--- src/rtl/ball_motion_engine.sv ---
// ---------------------------------------------------------------------------
// ball_motion_engine
//
// Purpose:
//   Per-frame ball position generator for the pixel renderer. On each
//   frame_start (when not paused) a small FSM steps the x axis, then the y
//   axis, into working registers. It then commits both axes together, so
//   ball_x/ball_y never show a mixed old/new pair. The ball reflects off the
//   edges of the legal centre range [BALL_SIZE, ACTIVE-BALL_SIZE].
//
// Ports:
//   clk          in   1   pixel clock
//   reset        in   1   asynchronous, active-high reset
//   frame_start  in   1   1-cycle frame strobe from the sync generator
//   pause        in   1   level; frame steps are skipped while high
//   speed_x      in   3   pixels per frame, x axis
//   speed_y      in   3   pixels per frame, y axis
//   ball_x       out  10  published centre x
//   ball_y       out  10  published centre y
//   dir_x        out  1   1=right, 0=left
//   dir_y        out  1   1=down, 0=up
//   pos_valid    out  1   high for the single COMMIT cycle; the new pair is
//                         visible on ball_x/ball_y from the following cycle
//   bounce_cnt   out  8   saturating count of axis reflections
//
// Configuration macro:
//   BALL_BOUNCE_CNT_EN  when defined, builds the reflection counter; when
//                       undefined, bounce_cnt is tied to zero.
// ---------------------------------------------------------------------------
module ball_motion_engine #(
    parameter int H_ACTIVE  = 640,
    parameter int V_ACTIVE  = 480,
    parameter int BALL_SIZE = 20,
    parameter int INIT_X    = 320,
    parameter int INIT_Y    = 240
) (
    input  logic       clk,
    input  logic       reset,
    input  logic       frame_start,
    input  logic       pause,
    input  logic [2:0] speed_x,
    input  logic [2:0] speed_y,
    output logic [9:0] ball_x,
    output logic [9:0] ball_y,
    output logic       dir_x,
    output logic       dir_y,
    output logic       pos_valid,
    output logic [7:0] bounce_cnt
);

    localparam logic [10:0] X_LO = 11'(BALL_SIZE);
    localparam logic [10:0] X_HI = 11'(H_ACTIVE - BALL_SIZE);
    localparam logic [10:0] Y_LO = 11'(BALL_SIZE);
    localparam logic [10:0] Y_HI = 11'(V_ACTIVE - BALL_SIZE);

    typedef enum logic [1:0] {
        IDLE   = 2'd0,
        STEP_X = 2'd1,
        STEP_Y = 2'd2,
        COMMIT = 2'd3
    } state_t;

    state_t     state_q, state_d;
    logic [2:0] sx_q, sx_d;
    logic [2:0] sy_q, sy_d;
    logic [9:0] wx_q, wx_d;
    logic [9:0] wy_q, wy_d;
    logic [9:0] ball_x_q, ball_x_d;
    logic [9:0] ball_y_q, ball_y_d;
    logic       dir_x_q, dir_x_d;
    logic       dir_y_q, dir_y_d;

    // {reflected, new_position}
    logic [11:0] step_x_res;
    logic [11:0] step_y_res;

    // One axis step. All compares are on 11-bit values and the bound check is
    // done before any subtraction, so p-s is only formed when p > lo+s.
    function automatic logic [11:0] step_axis(
        input logic [10:0] p,
        input logic [10:0] s,
        input logic [10:0] lo,
        input logic [10:0] hi,
        input logic        dir
    );
        logic [10:0] sum;
        sum = p + s;
        if (dir) begin
            if (sum >= hi) return {1'b1, hi};
            else           return {1'b0, sum};
        end else begin
            if (p <= lo + s) return {1'b1, lo};
            else             return {1'b0, p - s};
        end
    endfunction

`ifdef BALL_BOUNCE_CNT_EN
    // Reflections seen in this frame, held until COMMIT so a reset
    // mid-sequence discards them along with the positions.
    logic [1:0] pend_q, pend_d;
    logic [7:0] bounce_cnt_q, bounce_cnt_d;
    logic [8:0] bounce_sum;
`endif

    always_comb begin
        state_d  = state_q;
        sx_d     = sx_q;
        sy_d     = sy_q;
        wx_d     = wx_q;
        wy_d     = wy_q;
        ball_x_d = ball_x_q;
        ball_y_d = ball_y_q;
        dir_x_d  = dir_x_q;
        dir_y_d  = dir_y_q;
`ifdef BALL_BOUNCE_CNT_EN
        pend_d       = pend_q;
        bounce_cnt_d = bounce_cnt_q;
        bounce_sum   = {1'b0, bounce_cnt_q} + {7'd0, pend_q};
`endif

        step_x_res = step_axis({1'b0, ball_x_q}, {8'd0, sx_q}, X_LO, X_HI, dir_x_q);
        step_y_res = step_axis({1'b0, ball_y_q}, {8'd0, sy_q}, Y_LO, Y_HI, dir_y_q);

        case (state_q)
            IDLE: begin
                if (frame_start && !pause) begin
                    sx_d    = speed_x;
                    sy_d    = speed_y;
                    state_d = STEP_X;
                end
            end
            STEP_X: begin
                wx_d = step_x_res[9:0];
                if (step_x_res[11]) dir_x_d = ~dir_x_q;
`ifdef BALL_BOUNCE_CNT_EN
                pend_d = {1'b0, step_x_res[11]};
`endif
                state_d = STEP_Y;
            end
            STEP_Y: begin
                wy_d = step_y_res[9:0];
                if (step_y_res[11]) dir_y_d = ~dir_y_q;
`ifdef BALL_BOUNCE_CNT_EN
                pend_d = pend_q + {1'b0, step_y_res[11]};
`endif
                state_d = COMMIT;
            end
            COMMIT: begin
                ball_x_d = wx_q;
                ball_y_d = wy_q;
`ifdef BALL_BOUNCE_CNT_EN
                bounce_cnt_d = bounce_sum[8] ? 8'd255 : bounce_sum[7:0];
                pend_d       = 2'd0;
`endif
                state_d = IDLE;
            end
            default: state_d = IDLE;
        endcase
    end

    always_ff @(posedge clk or posedge reset) begin
        if (reset) begin
            state_q  <= IDLE;
            sx_q     <= 3'd0;
            sy_q     <= 3'd0;
            wx_q     <= 10'(INIT_X);
            wy_q     <= 10'(INIT_Y);
            ball_x_q <= 10'(INIT_X);
            ball_y_q <= 10'(INIT_Y);
            dir_x_q  <= 1'b1;
            dir_y_q  <= 1'b1;
        end else begin
            state_q  <= state_d;
            sx_q     <= sx_d;
            sy_q     <= sy_d;
            wx_q     <= wx_d;
            wy_q     <= wy_d;
            ball_x_q <= ball_x_d;
            ball_y_q <= ball_y_d;
            dir_x_q  <= dir_x_d;
            dir_y_q  <= dir_y_d;
        end
    end

`ifdef BALL_BOUNCE_CNT_EN
    always_ff @(posedge clk or posedge reset) begin
        if (reset) begin
            pend_q       <= 2'd0;
            bounce_cnt_q <= 8'd0;
        end else begin
            pend_q       <= pend_d;
            bounce_cnt_q <= bounce_cnt_d;
        end
    end
    assign bounce_cnt = bounce_cnt_q;
`else
    assign bounce_cnt = 8'd0;
`endif

    assign ball_x    = ball_x_q;
    assign ball_y    = ball_y_q;
    assign dir_x     = dir_x_q;
    assign dir_y     = dir_y_q;
    assign pos_valid = (state_q == COMMIT);

endmodule

--- config.mk ---
export PLATFORM = ihp-sg13g2
export DESIGN_NAME = ball_motion_engine
export DESIGN_NICKNAME = d
export VERILOG_FILES = /design/src/rtl/ball_motion_engine.sv
export SDC_FILE = /design/constraint.sdc
export NUM_CORES = 1
export LEC_CHECK = 0
export BUFFER_PORTS_ARGS = -buffer_cell sg13g2_buf_2
export CAP_MARGIN = 25
export CORE_MARGIN = 24
export CORE_UTILIZATION = 63
export DETAILED_ROUTE_END_ITERATION = 10
export HOLD_SLACK_MARGIN = 0.1
export PLACE_DENSITY = 0.87
export SKIP_CTS_REPAIR_TIMING = 1
export SLEW_MARGIN = 20
export SYNTH_ARGS = -nofsm -noshare
export SYNTH_HDL_FRONTEND = slang
export SYNTH_SLANG_ARGS = --single-unit
export TNS_END_PERCENT = 10
--- constraint.sdc ---
create_clock -name clk -period 2.2 [get_ports clk]
set_clock_uncertainty 0.05 [all_clocks]
set_input_delay 0.33 -clock clk [delete_from_list [all_inputs] [get_ports clk]]
set_output_delay 0.33 -clock clk [all_outputs]
set_load 0.02 [all_outputs]
* Yosys cells after proc, flatten, opt, wreduce, memory -nomap -nowiden *
Cells that the tools add are included.

operators by class
  add/sub/neg operators = 6
  reduce and logical (&&, ||, !) cells = 6
  $lt $le $gt $ge = 4
  bitwise operators = 2
  mux-type cells = 8
  equal/unequal tests = 4

operator list
  kind                    number
  $mux W12                6
  $add A10 B3 Y11         2
  $sub A10 B3 Y11         2
  $le A10 B6 Y1           2
  $add A5 B3 Y6 const A   2
  $ge A11 B10 Y1 const B  1
  $ge A11 B9 Y1 const B   1
  $pmux W2 S4             1
  $reduce_and A2 Y1       3
  $eq A2 B2 Y1 const B    2
  $eq A2 B1 Y1 const B    1
  $logic_not A2 Y1        1
  $mux W2                 1
  $ne A2 B2 Y1 const B    1
  $not A1 Y1              2
  $logic_and A1 B1 Y1     1
  $logic_not A1 Y1        1

word-level totals
  flip-flop bits (word level) = 50
  output and inout port bits = 31
  word-level logic and storage cells = 39

* Depth between registers and ports, before layout *
Gate-level depths: netlist (run 1).

  depth in word-level cells = 5
  mapped depth = 8
  mapped depth without buffers = 7

* Least setup slack after synthesis (run 1) *
Ideal clock, no wire load.

  path kind = register to register
  from = reg ball_y_q[1], in the netlist ball_y[1]
  to = reg wy_q[1]
  library setup time = 0.135 ns
  data required time = 2.015 ns
  setup slack = 0.655 ns
  clock period less this slack = 1.545 ns
  cell stages (with the launch flop) = 9
  path buffers = 1
  arrival = 1.360 ns
  cells stage by stage = dfrbpq_1 > buf_8 > nand3_1 > a221oi_1 > and3_2 > nor4_2 > nor4_2 > nor3_1 > nor4_2

between the ends
  longest elaborated chain between the ends = 4

RTL lines
  item                    RTL line  RTL
  from (decl)             69        logic [9:0] ball_y_q, ball_y_d;
  from (signal assigned)  169       ball_y_q <= 10'(INIT_Y);
  from (signal assigned)  179       ball_y_q <= ball_y_d;
  $add A10 B3 Y11         87        sum = p + s;
  $ge A11 B9 Y1           89        if (sum >= hi) return {1'b1, hi};
  $mux W12                89
  $mux W12 (*)            88        if (dir) begin
  to (signal assigned)    167       wy_q <= 10'(INIT_Y);
  to (signal assigned)    177       wy_q <= wy_d;
  to (decl)               67        logic [9:0] wy_q, wy_d;

Mark *: on every way between the ends. The rest lies on a longest branch, timed or not.
A chain may end at the register's enable or synchronous reset.

* Final worst setup path (run 1) *
  from = reg sx_q[1]
  to = reg wx_q[7]

between the ends
  longest elaborated chain between the ends = 4

RTL lines
  item                                              RTL line  RTL
  from (decl)                                       64        logic [2:0] sx_q, sx_d;
  from (signal assigned)                            164       sx_q <= 3'd0;
  from (signal assigned)                            174       sx_q <= sx_d;
  $add A10 B3 Y11 or $add A5 B3 Y6 (tied branches)  87, 92
  $ge A11 B10 Y1 or $le A10 B6 Y1 (tied branches)   89, 92
  $mux W12 (on tied branches)                       89, 92
  $mux W12 (*)                                      88
  to (signal assigned)                              166       wx_q <= 10'(INIT_X);
  to (signal assigned)                              176       wx_q <= wx_d;
  to (decl)                                         66        logic [9:0] wx_q, wx_d;

Marked as above.

==> flow_summary.yaml, run 1 <==
power:
  p_per_area_mw_per_mm2: 601
  p_leak_nw: 182
  finalPower_mw: 3.75
  ir_drop_mv: 5.22
detailed_routing:
  wl_um: 11400
  dr.pass1.iters: 5
  ant_nets: 0
  wl_per_cell_um: 26.9
  drt_iter0_drc: 283
  vias: 2888
  drc_errors: 0
  routed_via_density: 6.80
yosys:
  yosysMostFrequentCell: "dfrbpq_1"
  synth-seq-cells: 50
  yosys-top-cells-area: "dfrbpq_1 (42%), mux2_1 (9.1%), o21ai_1 (4.6%), xnor2_1 (3.8%), a21oi_1 (3.6%)"
  yosysSeqAreaShare: 0.424
  synth_cell_types: 29
  netlist.area_leader.share: 0.424
  synth_commonest_cells: "dfrbpq_1 (50), mux2_1 (29), o21ai_1 (29)"
  synth_warnings: 1
  synth_top_area_cell: "dfrbpq_1"
  syn-mean-instance-area_um2: 15.7
  syn_area_mm2: 0.00577
  synth_ff_type: "dfrbpq_1"
  synthCells: 367
placed_design:
  dpl_cell_area_mm2: 0.00608
  numPlacedInstances: 410
  io_buffers: 32
  place_ws_ps: 388
  dp_hpwl_um: 8910
  gpl.final_weighted_congestion: 0.500
global_route:
  antenna_found_initial: 0
  grt_pass1_wl_um: 18500
  grt_use_total: 0.0801
  grt_start_max_net_pins: 9
  grt_pass1_vias: 2875
  overflow: 0
run_status:
  status: "finished clean"
final_layout:
  layout.nets: 431
  final_cell_area_mm2: 0.00625
  drive_above_1_share: 0.113
  areaGrowthSynthToFinish_pct: 8.20
  antenna_cells: 0
  fin_cells: 425
  final_util: 0.721
sta:
  post-route-min-period_ps: 1890
  finalHoldViolCount: 0
  fin_crit_sh: 0.858
  setup_tns_ps: 0
  hold_slack_ps: 237
  slew_viol_final: 0
  fmax_ghz: 0.530
  fin_ws_ps: 313
  setup_viol: 0
  tightestPinTransition_ps: 399
  timing.max_slew.rel_slack: 0.841
  rsz0062_at_grt: "no"
  fanout_violations: 0
floorplanning:
  die_width_um: 144
  core_mm2: 0.00867
  rows: 24
  die_h_um: 144
  tap_cells: 0
  start_util: 0.666
  die-area_mm2: 0.0207
  io_pins: 41
critical_path:
  critical_path_required_ps: 2240
  reg2reg_slack_ps: 310
  cp_max_fo: 6
  end_kind: "flop"
  path_class: "flop to flop"
  crit_arrival_ps: 1930
  start_kind: "flop"
clock_network:
  clkTransAtPathRegs_ps: 50
  cts_tree: "done"
  cts_inserted_buffers: 9
  clockBufferDepth: 2
  numClockSinks: 50
  insertion_delay_ps: 230
  cts_root_buf: "buf_4"
  htree_levels: 3
min_path:
  min_path_type: "primary input to flop"
flow_run:
  cap_violations: 0
-- worst max-delay path, cell delays in order, from the launching register on --
cell and delay [ps]:
dfrbpq_1 260, a22oi_1 190, o21ai_1 300, nand3_1 280
mux2_1 190, a21oi_1 190, nand2_1 140, o21ai_1 150
-- flip-flops by register name, indices dropped and copies added (netlist names) --
| name | flops |
|---|---|
| wx_q | 10 |
| ball_y | 10 |
| dir_y | 1 |
| dir_x | 1 |
| wy_q | 10 |
| sx_q | 3 |
| sy_q | 3 |
| ball_x | 10 |
| state_q | 2 |
-- cells by family after synthesis --
family,count (synthesis),synth area share
compound gates,89,0.164
simple gates,132,0.207
buf+inv,46,0.0616
xor+xnor,20,0.0503
flops,50,0.424
mux,29,0.0911
other cells,1,0.00126
-- area by class of cell --
class,count,area (um^2)
Multi-Input combinational cell,270,2960
Timing Repair Buffer,58,484
Fill cell,420,2420
Inverter,24,131
Sequential cell,50,2450
Clock inverter,6,32.7
Clock buffer,9,131
Tie cell,8,58.1
-- layer usage --
metal	GRT usage	wire (um)	up-vias
Metal3	0.124	5150	135
Metal5	0	9	-
Metal2	0.206	5640	1322
Metal1	-	-	1428
Metal4	0.000228	642	3
-- final timing paths --
check	from	depth (start not counted)	to
worst max register to register	sx_q[1]	7	wx_q[7]
max in group asynchronous	reset	5	sy_q[1]
min in group asynchronous	reset	2	ball_x[8]
worst min-delay path	speed_y[1]	2	sy_q[1]
worst max-delay path	sx_q[1]	7	wx_q[7]
worst min register to register	wx_q[0]	2	wx_q[0]
-- power by group --
group	switching (mW)	internal [mW]
Combinational	0.909	0.664
Clock	0.201	0.159
Sequential	0.195	1.63
-- cells in the final DEF (no fill, tap or decap), types with 6 or more instances in the layout --
cell type	instances
buf_2	35
dfrbpq_1	50
nand2_1	27
nand2b_1	15
a221oi_1	12
nand3_1	6
nor3_1	14
and2_1	6
a21oi_1	23
inv_1	30
buf_1	23
buf_4	9
o21ai_1	29
a22oi_1	9
nor2_1	26
nor2b_1	13
nand4_1	6
tielo	8
a21o_1	16
xnor2_1	15
mux2_1	29
(Power assumes the default switching activity.)
==> run 2, diff against run 1 <==
Settings changed: CORE_UTILIZATION 63 to 59, PLACE_DENSITY 0.87 to 0.84, REMOVE_ABC_BUFFERS set to 1.
Clock period 2.2 ns to 1.93 ns, I/O delays scaled along.
==> run 2 against run 1 <==
  * Sequential share of layout area hardly changed
  * Die area is 4.5% higher
  * Total power is 12% higher
  * Sequential cell count stayed put
  * Via count is 4.3% lower
  * Design area hardly changed
  * Clock power is 14% higher
  * Combinational power is 10% higher
  * Non-clock buffer count stayed put
  * Worst setup slack worse by 120 ps
  * Largest power group unchanged
  * Highest routed layer is now Metal4
==> flow_summary.yaml, run 2 (synthesis results as in run 1) <==
detailed_routing:
  ant_nets: 0
  wl_per_cell_um: 24.9
  wl_um: 10600
  routed_via_density: 6.50
  dr.pass1.iters: 4
  drc_errors: 0
  drt_iter0_drc: 284
  vias: 2764
critical_path:
  r2r_end: "wy_q[1]"
  crit_arrival_ps: 1780
  path_class: "flop to flop"
  critPathCapture: "wy_q[1]"
  cp_max_fo: 7
  reg2reg_slack_ps: 190
  critical_path_required_ps: 1980
  end_kind: "flop"
  worstReg2RegStart: "ball_y[1]"
  worstPathCellList: "nand3_1 > a221oi_1 > and3_2 > nor4_2 > nor4_2 > nor3_1 > nor4_2"
  worst_path_dominant_cell_family: "simple AND/OR/NAND/NOR gates"
  path_depth: 7
  cpMaxStageDelayCell: "a221oi_1"
  path_buf_inv: 0
  critPathMaxStageDelay_ps: 350
  cp-startpoint: "ball_y[1]"
  rr_worst_depth: 7
  start_kind: "flop"
  cp_common_cell: "nor4_2"
power:
  p_leak_nw: 224
  ir_drop_mv: 4.38
  p_per_area_mw_per_mm2: 675
clock_network:
  cts_tree: "done"
  clockBufferDepth: 2
  cts_inserted_buffers: 9
  clkTransAtPathRegs_ps: 50
  htree_levels: 3
  cts_root_buf: "buf_4"
  insertion_delay_ps: 230
  numClockSinks: 50
final_layout:
  final_cell_mix: "dfrbpq_1 (50), buf_2 (34), inv_1 (30)"
  mostFrequentLayoutCell: "dfrbpq_1"
  areaGrowthSynthToFinish_pct: 8.17
  drive_above_1_share: 0.111
  layout.nets: 431
  antenna_cells: 0
placed_design:
  gpl.final_weighted_congestion: 0.499
  dp_hpwl_um: 8340
  io_buffers: 32
sta:
  fin_crit_sh: 0.900
  setup_viol: 0
  hold_slack_ps: 196
  finalHoldViolCount: 0
  timing.max_slew.rel_slack: 0.849
  fanout_violations: 0
  setup_tns_ps: 0
  fmax_ghz: 0.575
  post-route-min-period_ps: 1740
  tightestPinTransition_ps: 378
  slew_viol_final: 0
  rsz0062_at_grt: "no"
global_route:
  grt_pass1_vias: 2719
  grt_use_total: 0.0695
  grt_pass1_wl_um: 17300
  overflow: 0
  antenna_found_initial: 0
  grt_start_max_net_pins: 9
floorplanning:
  core_mm2: 0.00934
  rows: 25
  die_h_um: 147
  tap_cells: 0
  start_util: 0.618
  die_width_um: 147
  die-area_mm2: 0.0216
  io_pins: 41
run_status:
  status: "finished clean"
flow_run:
  cap_violations: 0
min_path:
  min_path_type: "primary input to flop"
-- run 2: through the flow --
step                cell area (um^2)  setup slack (ps)  utilization  cells  total power [mW]
global route                    6250              60.0        0.668    425              4.51
finish                          6250               192        0.668    425              4.21
floorplan                       5600               372            -    352              3.32
CTS                             6250               228        0.668    425              4.22
detailed placement              6080               224        0.651    410              3.80
global placement                6080               343        0.651    410              3.73
-- run 2: worst min-delay path by stage --
| stage | cells past startpoint | endpoint | from | slack, ps |
|---|---|---|---|---|
| finish | 2 | sx_q[2] | speed_x[2] | 200 |
| global route | 2 | sx_q[2] | speed_x[2] | 160 |
| CTS | 2 | sx_q[2] | speed_x[2] | 180 |
| detailed placement | 2 | wx_q[0] | wx_q[0] | 230 |
| global placement | 2 | wy_q[9] | wy_q[9] | 220 |
| floorplan | 2 | wx_q[0] | wx_q[0] | 210 |
-- run 2: power breakdown --
| part | internal (mW) | switching (mW) |
|---|---|---|
| combinational | 0.754 | 0.971 |
| clock | 0.181 | 0.229 |
| sequential | 1.85 | 0.224 |
| total | 2.79 | 1.42 |
-- run 2: cell type report --
class / instances / area (um^2)
Sequential cell: 50 / 2450
Inverter: 24 / 131
Clock buffer: 9 / 131
Clock inverter: 6 / 32.7
Tie cell: 8 / 58.1
Timing Repair Buffer: 58 / 483
Fill cell: 465 / 3100
Multi-Input combinational cell: 270 / 2960
-- run 2: worst reg2reg max path: stages (launching register included) --
cell	delay, ps
dfrbpq_1	250
nand3_1	160
a221oi_1	350
and3_2	270
nor4_2	60
nor4_2	210
nor3_1	120
nor4_2	140
-- run 2: metal layers --
metal / track usage / routed length (um)
Metal4: 0.000637 / 423
Metal5: 0 / 0
Metal3: 0.110 / 4820
Metal2: 0.174 / 5330
==> run 3, diff against run 2 <==
Settings changed: CORE_UTILIZATION 59 to 60, CTS_BUF_LIST set to sg13g2_buf_8, PLACE_DENSITY 0.84 to 0.94.
==> run 3 against run 2 <==
  * Clock-buffer cell count unchanged
  * Non-clock buffer count stayed put
  * Sequential power about the same
  * Sequential cell count stayed put
  * Hold slack better by 38 ps
  * Total power grew 5.9%
  * Critical path depth stayed put
  * First-iteration DRC count increased by 0.35%
  * Clock power is 50% higher
  * Maximum frequency shrank 2.3%
  * Die area shrank 1.1%
  * Global-route usage increased by 0.32 points
  * Largest cell class unchanged
  * Largest power group unchanged
==> flow_summary.yaml, run 3 (synthesis results as in run 1) <==
run_status:
  status: "finished clean"
clock_network:
  cts_tree: "done"
  cts_inserted_buffers: 9
  cts_root_buf: "buf_8"
  numClockSinks: 50
  insertion_delay_ps: 170
  htree_levels: 3
  clkTransAtPathRegs_ps: 30
  clockBufferDepth: 2
power:
  ir_drop_mv: 7.08
  finalPower_mw: 4.46
  p_leak_nw: 217
  p_per_area_mw_per_mm2: 705
global_route:
  grt_start_max_net_pins: 9
  grt_pass1_wl_um: 18000
  antenna_found_initial: 0
  grt_pass1_vias: 2777
  overflow: 0
  grt_use_total: 0.0727
placed_design:
  io_buffers: 32
  dp_hpwl_um: 8700
  dpl_cell_area_mm2: 0.00608
  gpl.final_weighted_congestion: 0.494
sta:
  post-route-min-period_ps: 1780
  slew_viol_final: 0
  fmax_ghz: 0.562
  timing.max_slew.rel_slack: 0.852
  fin_crit_sh: 0.922
  tightestPinTransition_ps: 372
  finalHoldViolCount: 0
  hold_slack_ps: 234
  fanout_violations: 0
  rsz0062_at_grt: "no"
  setup_viol: 0
  setup_tns_ps: 0
floorplanning:
  rows: 25
  core_mm2: 0.00925
  start_util: 0.624
  die_h_um: 146
  die-area_mm2: 0.0213
  io_pins: 41
  tap_cells: 0
  die_width_um: 146
final_layout:
  mostFrequentLayoutCell: "dfrbpq_1"
  drive_above_1_share: 0.108
  final_cell_area_mm2: 0.00633
  antenna_cells: 0
  fillers: 460
  areaGrowthSynthToFinish_pct: 9.55
  layout.nets: 431
  final_cell_mix: "dfrbpq_1 (50), buf_2 (33), inv_1 (30)"
critical_path:
  path_depth: 7
  critical_path_required_ps: 1910
  worst_path_dominant_cell_family: "compound AO/OA/AOI/OAI gates"
  path_buf_inv: 0
  end_kind: "flop"
  cp_max_fo: 7
  path_class: "flop to flop"
  start_kind: "flop"
  crit_arrival_ps: 1760
  cp_common_cell: "o21ai_1"
  cpMaxStageDelayCell: "o21ai_1"
  rr_worst_depth: 7
  worstPathCellList: "a22oi_1 > o21ai_1 > nand3_1 > mux2_1 > a21oi_1 > nand2_1 > o21ai_1"
  critPathMaxStageDelay_ps: 260
detailed_routing:
  drc_errors: 0
  wl_um: 11300
  drt_iter0_drc: 285
  routed_via_density: 6.81
  wl_per_cell_um: 26.5
  ant_nets: 0
  dr.pass1.iters: 4
  vias: 2894
min_path:
  min_path_type: "flop to flop"
  hold_depth: 2
flow_run:
  cap_violations: 0
-- run 3: routing by layer --
layer | wire [um] | global-route usage
Metal5 | 0 | 0
Metal4 | 553 | 0.000426
Metal3 | 4670 | 0.105
Metal2 | 6040 | 0.197
-- run 3: through the flow --
stage                     setup WS [ps]   util  instances
after floorplan                     372      -        352
after global placement              336  0.657        410
after detailed placement            216  0.657        410
after CTS                           179  0.684        425
after global routing               2.63  0.684        425
final                               151  0.684        425
-- run 3: worst min-delay path, stage by stage, from the launching register on --
cell and delay (ps):
dfrbpq_1 180, nand2_1 40, o21ai_1 40
-- run 3: power breakdown --
group / internal [mW] / switching [mW]
Clock: 0.353 / 0.263
Combinational: 0.758 / 1.01
Sequential: 1.86 / 0.219
Total: 2.97 / 1.49
-- run 3: worst paths after layout --
check / from / endpoint / slack, ps
worst min register to register: wy_q[9] / wy_q[9] / 230
min in group asynchronous: reset / ball_y[2] / 440
worst max-delay path: ball_x[1] / wx_q[7] / 150
worst max register to register: ball_x[1] / wx_q[7] / 150
max in group asynchronous: reset / wx_q[5] / 920
worst min-delay path: wy_q[9] / wy_q[9] / 230
-- run 3: layout make-up --
cell class,count,area [um^2],share of cell area
tie cells,8,58.1,0.00918
clock buffers,9,212,0.0336
repair buffers,58,481,0.0760
inverters,24,131,0.0207
flip-flops and latches,50,2450,0.387
multi-input cells,270,2960,0.468
clock inverters,6,32.7,0.00516
